<file path="src/rtl/core_pkg.sv">
// Shared core types for the data-memory arbiter.
//   Xlen        : data/address width
//   MaskW       : byte-mask width (Xlen/8)
//   arb_state_e : arbiter FSM states
//   arb_owner_e : requester that owns the outstanding transaction
package core_pkg;

    localparam int unsigned Xlen  = 32;
    localparam int unsigned MaskW = Xlen / 8;

    typedef enum logic [1:0] {
        Idle     = 2'd0,
        Issue    = 2'd1,
        WaitResp = 2'd2
    } arb_state_e;

    typedef enum logic {
        OwnerIfu = 1'b0,
        OwnerLsu = 1'b1
    } arb_owner_e;

endpackage

</file>
<file path="src/rtl/mem_rr_arb.sv">
// Two-input round-robin pick between IFU and LSU.
//   clk_i, rst_ni : clock, async active-low reset
//   req_ifu_i     : IFU requesting
//   req_lsu_i     : LSU requesting
//   update_i      : strobe, served_i becomes the last-served requester
//   served_i      : requester just served
//   gnt_valid_o   : at least one requester valid
//   gnt_o         : winner (combinational)
module mem_rr_arb
    import core_pkg::*;
(
    input  logic       clk_i,
    input  logic       rst_ni,
    input  logic       req_ifu_i,
    input  logic       req_lsu_i,
    input  logic       update_i,
    input  arb_owner_e served_i,
    output logic       gnt_valid_o,
    output arb_owner_e gnt_o
);

    arb_owner_e r_last;
    arb_owner_e w_last;

    always_comb begin
        // Bypass the strobe so a pick made in the same cycle as the update
        // already sees the new priority.
        w_last      = update_i ? served_i : r_last;
        gnt_valid_o = req_ifu_i | req_lsu_i;
        gnt_o       = OwnerIfu;
        if (req_ifu_i && req_lsu_i) begin
            gnt_o = (w_last == OwnerIfu) ? OwnerLsu : OwnerIfu;
        end else if (req_lsu_i) begin
            gnt_o = OwnerLsu;
        end
    end

    // Reset to IFU so the LSU wins the first tie.
    always_ff @(posedge clk_i or negedge rst_ni) begin
        if (!rst_ni) begin
            r_last <= OwnerIfu;
        end else if (update_i) begin
            r_last <= served_i;
        end
    end

endmodule

</file>
<file path="src/rtl/mem_arbiter.sv">
// Shares the single data-memory port between IFU and LSU. One transaction
// outstanding at a time; the winner's request is captured, issued on the
// memory valid/ready handshake, and the single response beat is routed back
// to the owner in the cycle it arrives.
//   clk_i, rst_ni        : clock, async active-low reset
//   ifu_*                : IFU request (read-only) and response
//   lsu_*                : LSU request (wmask 0 = read) and response
//   mem_*                : memory request (captured payload) and response
//   err_o                : sticky, response seen with nothing outstanding
module mem_arbiter
    import core_pkg::*;
(
    input  logic             clk_i,
    input  logic             rst_ni,
    input  logic             ifu_valid_i,
    output logic             ifu_ready_o,
    input  logic [Xlen-1:0]  ifu_addr_i,
    output logic [Xlen-1:0]  ifu_rdata_o,
    output logic             ifu_rvalid_o,
    input  logic             lsu_valid_i,
    output logic             lsu_ready_o,
    input  logic [Xlen-1:0]  lsu_addr_i,
    input  logic [Xlen-1:0]  lsu_wdata_i,
    input  logic [MaskW-1:0] lsu_wmask_i,
    output logic [Xlen-1:0]  lsu_rdata_o,
    output logic             lsu_rvalid_o,
    output logic             mem_valid_o,
    input  logic             mem_ready_i,
    output logic [Xlen-1:0]  mem_addr_o,
    output logic [Xlen-1:0]  mem_wdata_o,
    output logic [MaskW-1:0] mem_wmask_o,
    input  logic [Xlen-1:0]  mem_rdata_i,
    input  logic             mem_rvalid_i,
    output logic             err_o
);

    arb_state_e       r_state;
    arb_owner_e       r_owner;
    logic [Xlen-1:0]  r_addr;
    logic [Xlen-1:0]  r_wdata;
    logic [MaskW-1:0] r_wmask;
    logic             r_err;

    logic             w_gnt_valid;
    arb_owner_e       w_gnt;
    logic             w_resp;
    logic             w_issue;
    logic [Xlen-1:0]  w_cap_addr;
    logic [Xlen-1:0]  w_cap_wdata;
    logic [MaskW-1:0] w_cap_wmask;

    assign w_resp  = (r_state == WaitResp) && mem_rvalid_i;
    assign w_issue = (r_state == Issue);

    mem_rr_arb u_rr_arb (
        .clk_i       (clk_i),
        .rst_ni      (rst_ni),
        .req_ifu_i   (ifu_valid_i),
        .req_lsu_i   (lsu_valid_i),
        .update_i    (w_resp),
        .served_i    (r_owner),
        .gnt_valid_o (w_gnt_valid),
        .gnt_o       (w_gnt)
    );

    // IFU is read-only: its write data and mask are forced to zero.
    always_comb begin
        w_cap_addr  = ifu_addr_i;
        w_cap_wdata = '0;
        w_cap_wmask = '0;
        if (w_gnt == OwnerLsu) begin
            w_cap_addr  = lsu_addr_i;
            w_cap_wdata = lsu_wdata_i;
            w_cap_wmask = lsu_wmask_i;
        end
    end

    always_ff @(posedge clk_i or negedge rst_ni) begin
        if (!rst_ni) begin
            r_state <= Idle;
            r_owner <= OwnerIfu;
            r_addr  <= '0;
            r_wdata <= '0;
            r_wmask <= '0;
            r_err   <= 1'b0;
        end else begin
            if (mem_rvalid_i && (r_state != WaitResp)) begin
                r_err <= 1'b1;
            end
            unique case (r_state)
                Idle: begin
                    if (w_gnt_valid) begin
                        r_owner <= w_gnt;
                        r_addr  <= w_cap_addr;
                        r_wdata <= w_cap_wdata;
                        r_wmask <= w_cap_wmask;
                        r_state <= Issue;
                    end
                end
                Issue: begin
                    if (mem_ready_i) begin
                        r_state <= WaitResp;
                    end
                end
                WaitResp: begin
                    if (mem_rvalid_i) begin
                        // Re-arbitrate in the response cycle: no idle bubble.
                        if (w_gnt_valid) begin
                            r_owner <= w_gnt;
                            r_addr  <= w_cap_addr;
                            r_wdata <= w_cap_wdata;
                            r_wmask <= w_cap_wmask;
                            r_state <= Issue;
                        end else begin
                            r_state <= Idle;
                        end
                    end
                end
                default: r_state <= Idle;
            endcase
        end
    end

    always_comb begin
        mem_valid_o  = w_issue;
        mem_addr_o   = r_addr;
        mem_wdata_o  = r_wdata;
        mem_wmask_o  = r_wmask;
        ifu_ready_o  = w_issue && (r_owner == OwnerIfu) && mem_ready_i;
        lsu_ready_o  = w_issue && (r_owner == OwnerLsu) && mem_ready_i;
        ifu_rvalid_o = w_resp && (r_owner == OwnerIfu);
        lsu_rvalid_o = w_resp && (r_owner == OwnerLsu);
        ifu_rdata_o  = ifu_rvalid_o ? mem_rdata_i : '0;
        lsu_rdata_o  = lsu_rvalid_o ? mem_rdata_i : '0;
        err_o        = r_err;
    end

endmodule

</file>
<file path="config.mk">
export PLATFORM = ihp-sg13g2
export DESIGN_NAME = mem_arbiter
export DESIGN_NICKNAME = d
export VERILOG_FILES = /design/src/rtl/core_pkg.sv /design/src/rtl/mem_rr_arb.sv /design/src/rtl/mem_arbiter.sv
export SDC_FILE = /design/constraint.sdc
export NUM_CORES = 1
export LEC_CHECK = 0
export ABC_CLOCK_PERIOD_IN_PS = 1300
export BUFFER_PORTS_ARGS = -buffer_cell sg13g2_buf_2
export CAP_MARGIN = 20
export CORE_MARGIN = 20
export CORE_UTILIZATION = 40
export DETAILED_ROUTE_END_ITERATION = 12
export GPL_ROUTABILITY_DRIVEN = 0
export PLACE_DENSITY = 0.72
export SETUP_SLACK_MARGIN = 0.2
export SLEW_MARGIN = 20
export SYNTH_ARGS = -nofsm -noshare
export SYNTH_HDL_FRONTEND = slang
export SYNTH_SLANG_ARGS = --single-unit
</file>
<file path="constraint.sdc">
create_clock -name clk_i -period 1.3 [get_ports clk_i]
set_input_delay 0.13 -clock clk_i [delete_from_list [all_inputs] [get_ports clk_i]]
set_output_delay 0.13 -clock clk_i [all_outputs]
set_load 0.01 [all_outputs]
</file>
==> results of run 1 <==
critical path, delay by kind of cell (launching register included):
kind                   cells  cell delay [ps]
and+or+nand+nor            3              270
buffers and inverters      4              390
DFF                        1              170
worst min-delay path by stage:
stage | startpoint | to | slack, ps
after floorplan | mem_ready_i | r_state[0]$_DFFE_PN0P_ | 210
after global placement | mem_wdata_o[25]$_DFFE_PN0P_ | mem_wdata_o[25]$_DFFE_PN0P_ | 270
after detailed placement | mem_wdata_o[1]$_DFFE_PN0P_ | mem_wdata_o[1]$_DFFE_PN0P_ | 280
after CTS | lsu_wdata_i[3] | mem_wdata_o[3]$_DFFE_PN0P_ | 0.8
after global routing | lsu_wdata_i[10] | mem_wdata_o[10]$_DFFE_PN0P_ | 0.4
final | lsu_wdata_i[10] | mem_wdata_o[10]$_DFFE_PN0P_ | 20
flip-flops by register name (all words and copies together), names as in the netlist:
signal and count:
mem_wmask_o 4, u_rr_arb.r_last 1, r_state 2, mem_addr_o 32, r_owner 1, err_o 1
mem_wdata_o 32
metrics by stage:
step	setup slack, ps	area, um2	TNS (ps)	hold WS [ps]	utilization
6_report	29.1	12500	0	24.9	0.654
5_1_grt	-69.5	12500	-2630	0.395	0.654
4_1_cts	5.42	12200	0	0.818	0.640
3_5_place_dp	41.1	10900	0	277	0.570
3_3_place_gp	95.2	10900	0	272	0.570
2_1_floorplan	253	7970	0	211	-
cell type report:
cell class	count	area [um2]	share of cell area
inverters	39	225	0.0180
clock buffers	17	749	0.0599
flip-flops and latches	73	3580	0.286
clock inverters	7	38.1	0.00305
multi-input cells	384	3560	0.285
repair buffers	409	4360	0.348
logic make-up after synthesis:
kind of cell,count (synthesis)
AOI/OAI and AO/OA,72
and+or+nand+nor,311
buffers and inverters,100
DFF,73
muxes,1
power by group through the flow:
stage / Sequential, W / Combinational [W] / Clock, W
after detailed placement: 0.00491 / 0.00388 / 0
after global placement: 0.00488 / 0.00380 / 0
after global routing: 0.00497 / 0.00498 / 0.00276
after CTS: 0.00489 / 0.00430 / 0.00267
final: 0.00488 / 0.00461 / 0.00264
after floorplan: 0.00501 / 0.00191 / 0
routing by layer:
layer,vias up,share of wire,GRT usage
Metal1,2748,-,-
Metal2,2502,0.53,0.287
Metal3,240,0.43,0.160
Metal4,0,0.042,0
Metal5,-,0,0
what timing repair did:
item | 4_1_cts | 5_1_grt
resized for setup | 60 | 22
hold endpoints to repair | 2 | 0
setup buffers | 10 | 3
setup endpoints to repair | 137 | 139
hold buffers | 2 | 0
gates cloned | 0 | 0
pin swaps | 64 | 44
layout by cell type (no fill, tap or decap), types with 2 or more instances in the layout:
cell / instances
o21ai_1: 71
nand4_1: 64
dlygate4sd3_1: 2
nor4_1: 32
nand3_1: 68
nor2_1: 3
nand2_1: 71
buf_4: 6
dfrbpq_1: 72
inv_1: 45
buf_2: 297
buf_8: 26
nor2_2: 3
buf_1: 69
buf_16: 26
and2_1: 64
==> run summary, run 1 <==
1st-iter DRT viols: 369
largest net degree at the start of global routing: 17
cell mode on critical path: buf_2
n_taps: 0
vias per inst: 5.91
max-fanout violation count: 1
Area growth syn-to-layout: 56.9%
WL Metal4: 1140 um
Tot Pwr: 0.0121 W
Hold Crit Depth: 3
Sw Ratio: 0.288
first-pass GRT wire length: 40500 um
DPL Wire Length: 22000 um
cell taking the most area after synthesis: dfrbpq_1
synth cell count leaders: dfrbpq_1 (73), nand2_1 (71), o21ai_1 (71)
Setup crit end: ifu_rdata_o[28]
sequential cell area fraction in the yosys report: 0.448
number of diodes: 0
WP data required: 1170 ps
FF-to-FF End: mem_wdata_o[8]$_DFFE_PN0P_
Die W: 181 um
share of Yosys cell area claimed by the top area cell type: 0.448
Clock Latency Late Sink: 290 ps
I/O Pins: 276
clock network fraction of design power: 0.218
Die Ht: 181 um
failing checks: max-fanout violations
outcome: finished, violations left
post-synthesis simple-gate area fraction: 0.361
syn nets: 695
most common cell in the netlist: dfrbpq_1
Hold Path Class: in2reg
routed length on Metal2: 14500 um
R2R Path Start: r_state[0]$_DFFE_PN0P_
#FFs+latches synth: 73
filler cell count: 994
drc violations: 0
Clock Pin Slew Worst Setup and Hold Paths: 30 ps
post-synthesis mux area share: 0.00228
Hold Violations, Final: 0
row count: 36
htree depth: 4
main area contributors after synthesis: dfrbpq_1 (45%), nand4_1 (8.7%), o21ai_1 (8.1%)
startpoint types: flop
clock period minus worst slack: 1270 ps
VDD IR-drop max: 16.5 mV
internal power: 0.00864 W
Max Clock Freq: 0.787 GHz
CP Capture Type: primary output
Worst Setup SP: r_state[0]$_DFFE_PN0P_
Syn Std Cell Area: 7970 um2
antenna-violating nets left: 0
XOR/XNOR Fraction of Synth Area: 0
CP max FO: 8
Metal3 routed WL: 11700 um
WL final: 27300 um
die area: 32800 um2
GRT Total Usage: 0.108
sequential power share: 0.402
grt total ovfl: 0
synth warn: 1
LEAKAGE: 523 nW
Power Density: 969 nW/um2
fin cells: 929
Clock Sink Count: 73
Max Clock Skew: 3.28 ps
first drt pass iteration count: 5
Nets: 1062
Combinational Power Share: 0.380
WL/cell: 29.4 um
vias in the first global route: 5408
Crit Path Category: reg2out
Crit path largest cell delay: 170 ps
crit-path cells: nand3b_1 -> buf_2 -> nor2_2 -> buf_8 -> buf_16 -> and2_1 -> buf_2
largest family of logic cells by synthesized area: simple AND/OR/NAND/NOR gates
setup violators final: 0
TritonCTS clock tree: built
P_sw: 0.00349 W
Slew Limit Fails: 0
Compound-Gate Fraction of Synth Area: 0.0824
antenna violations before repair: 0
clk buf depth: 2
Synth Flop Type: dfrbpq_1
Cells after Synth: 557
DR vias: 5490
I/O Buffers: 275
Final Cycle Share: 0.978
MaxCap Viol Count: 0
Initial Utilization: 0.417
Reg2Reg Setup Slack: 70 ps
worst path arrival time: 1140 ps
R2R depth: 9
Core Area: 19100 um2
Max-slew headroom: 0.903
worst slew pin tran: 242 ps
layout cell share with drive strength beyond 1: 0.392
syn avg cell area: 14.3 um2
Placed Cells: 890
unique cell type count in the Yosys netlist: 22
unrepaired setup endpoints after global routing: yes
CTS Buf Count: 17
slowest CP cell: dfrbpq_1
Root Buffer: buf_8
(Power assumes the default switching activity.)
==> run 2, diff against run 1 <==
Settings changed: CORE_UTILIZATION 40 to 47, CTS_BUF_LIST set to sg13g2_buf_16, PLACE_DENSITY 0.72 to 0.83.
==> run 2 against run 1 <==
Net effect: the run still ends with max-fanout violations unresolved; clock skew is 1.5 ps higher; utilization is 15 points higher; largest power group is now combinational cells; critical endpoint is now ifu_rdata_o[12]; first-iteration DRC count is 35% higher; worst setup slack worse by 6.1 ps; cell count is 0.75% higher; sequential cell count stayed put; non-clock buffer count is 7 higher; via count is 5.4% higher; hold slack better by 66 ps; critical path type unchanged; critical path depth stayed put.
==> run summary, run 2 (synthesis results as in run 1) <==
commonest non-fill, non-tap cell in the layout: buf_2
most frequent cells in the layout: buf_2 (296), o21ai_1 (71), dfrbpq_1 (71), nand2_1 (70), nand3_1 (68)
Hold Path Origin: mem_ready_i
Root Buffer: buf_16
Hold Path Class: in2reg
Die Ht: 170 um (-6.0%)
Max-slew headroom: 0.900 (-0.00317)
clock period minus worst slack: 1280 ps (+6.15 ps)
hold endpoint: r_state[0]$_DFFE_PN0P_
antenna-violating nets left: 0 (unchanged)
CTS Buf Count: 17 (unchanged)
WL final: 28700 um (+5.3%)
VDD IR-drop max: 34.0 mV (+110%)
Final WS setup: 22.9 ps (-6.15 ps)
Core Area: 16200 um2 (-15%)
WL/cell: 30.7 um (+4.5%)
FF-to-FF End: mem_addr_o[6]$_DFFE_PN0P_
Max Clock Freq: 0.783 GHz (-0.48%)
first drt pass iteration count: 5 (unchanged)
Nets: 1069 (+0.66%)
Slew Limit Fails: 0 (unchanged)
Clock Sink Count: 73 (unchanged)
vias in the first global route: 5382 (-0.48%)
DPL Wire Length: 22000 um (-0.28%)
I/O Buffers: 275 (unchanged)
number of diodes: 0 (unchanged)
final core utilization: 0.806 (+0.153)
Initial Utilization: 0.491 (+0.0748)
grt total ovfl: 0 (unchanged)
clk buf depth: 2 (unchanged)
Setup Slack @ Placement: 56.1 ps (+15.0 ps)
GR Util Metal2: 0.345 (+0.0584)
GR Layer Usage Metal4: 0.00967 (+0.00967)
drc violations: 0 (unchanged)
worst slew pin tran: 250 ps (+7.94 ps)
Hold Violations, Final: 0 (unchanged)
largest net degree at the start of global routing: 17 (unchanged)
Crit Path Category: reg2out
n_taps: 0 (unchanged)
1st-iter DRT viols: 498 (+35%)
htree depth: 4 (unchanged)
die area: 29000 um2 (-12%)
Clock Latency Late Sink: 210 ps (-80 ps)
I/O Pins: 276 (unchanged)
Clock Pin Slew Worst Setup and Hold Paths: 20 ps (about the same)
Final Cycle Share: 0.982 (+0.00473)
GRT Total Usage: 0.126 (+0.0182)
Reg2Reg Setup Slack: 20 ps (-50 ps)
first-pass GRT wire length: 41000 um (+1.2%)
Max Clock Skew: 4.76 ps (+1.47 ps)
Hold Crit Depth: 2 (-1)
CP Capture Type: primary output
Area growth syn-to-layout: 64.1%
setup violators final: 0 (unchanged)
Multi-input gate area: 3570 um2 (+0.20%)
CP max FO: 6 (-2)
unrepaired setup endpoints after global routing: yes
Metal3 track demand over resource: 0.173 (+0.0126)
startpoint types: flop
row count: 33 (-8.3%)
TritonCTS clock tree: built
max-fanout violation count: 1 (unchanged)
vias per inst: 6.18 (+4.6%)
filler cell count: 608 (-39%)
Power Density: 996 nW/um2 (+2.8%)
Die W: 170 um (-6.0%)
outcome: finished, violations left
worst path arrival time: 1150 ps (about the same)
layout cell share with drive strength beyond 1: 0.408 (+0.0163)
LEAKAGE: 348 nW (-33%)
antenna violations before repair: 0 (unchanged)
Seq. cell area: 3580 um2 (about the same)
MaxCap Viol Count: 0 (unchanged)
failing checks: max-fanout violations
R2R depth: 9 (unchanged)
WP data required: 1170 ps (about the same)
R2R Path Start: r_state[0]$_DFFE_PN0P_
DR vias: 5787 (+5.4%)
gr busiest metal: Metal2
[run 2: cell count changes in the layout (fill, tap and decap cells not counted), sizes merged]
cell         delta
dlygate4sd3     -2
buf             +9
[run 2: metal layers]
layer,share of wire,wire length (um)
Metal3,0.42,11900
Metal4,0.067,1930
Metal5,0.00038,11
Metal2,0.52,14800
[run 2: repair_timing]
action | in CTS | in global routing
resized for setup | 89 | 43
endpoints found under the hold margin | 0 | 0
gates cloned | 0 | 0
pin swaps | 69 | 66
endpoints found under the setup margin | 137 | 137
setup buffers | 23 | 6
hold buffers | 0 | 0
[run 2: final cells by class]
class	count	share of cell area
flip-flops and latches	73	0.274
repair buffers	416	0.373
clock buffers	17	0.0589
multi-input cells	384	0.273
inverters	39	0.0184
clock inverters	7	0.00291
[run 2: metrics by stage]
| stage | area [um2] | setup TNS (ps) | cells | power, W | hold slack, ps |
|---|---|---|---|---|---|
| after CTS | 12500 | 0 | 930 | 0.0124 | 72.7 |
| final | 13100 | 0 | 936 | 0.0130 | 91.3 |
| after detailed placement | 10900 | 0 | 883 | 0.00878 | 277 |
| after floorplan | 7970 | 0 | 557 | 0.00692 | 211 |
| after global placement | 10900 | 0 | 883 | 0.00862 | 271 |
| after global routing | 13100 | -415 | 936 | 0.0135 | 87.8 |
[run 2: where the power goes]
part	internal (W)	switching, W
logic	0.00287	0.00257
clock network	0.00190	0.000774
registers	0.00452	0.000396
[run 2: worst max-delay path by stage]
stage	startpoint	to	slack, ps	cells past startpoint
2_1_floorplan	r_state[1]$_DFFE_PN0P_	mem_wdata_o[0]$_DFFE_PN0P_	250	7
3_3_place_gp	r_state[0]$_DFFE_PN0P_	mem_addr_o[15]$_DFFE_PN0P_	140	6
3_5_place_dp	r_state[0]$_DFFE_PN0P_	mem_addr_o[16]$_DFFE_PN0P_	60	6
4_1_cts	r_state[0]$_DFFE_PN0P_	ifu_rdata_o[30]	60	7
5_1_grt	r_state[0]$_DFFE_PN0P_	ifu_rdata_o[12]	-40	7
6_report	r_state[0]$_DFFE_PN0P_	ifu_rdata_o[12]	20	7
[run 2: critical path, cell delays in order, from the launching register on]
cell      delay [ps]
dfrbpq_2         180
nand3b_1         120
buf_2            110
nor2_2           120
buf_8            120
buf_1             70
and2_1           100
buf_2            100
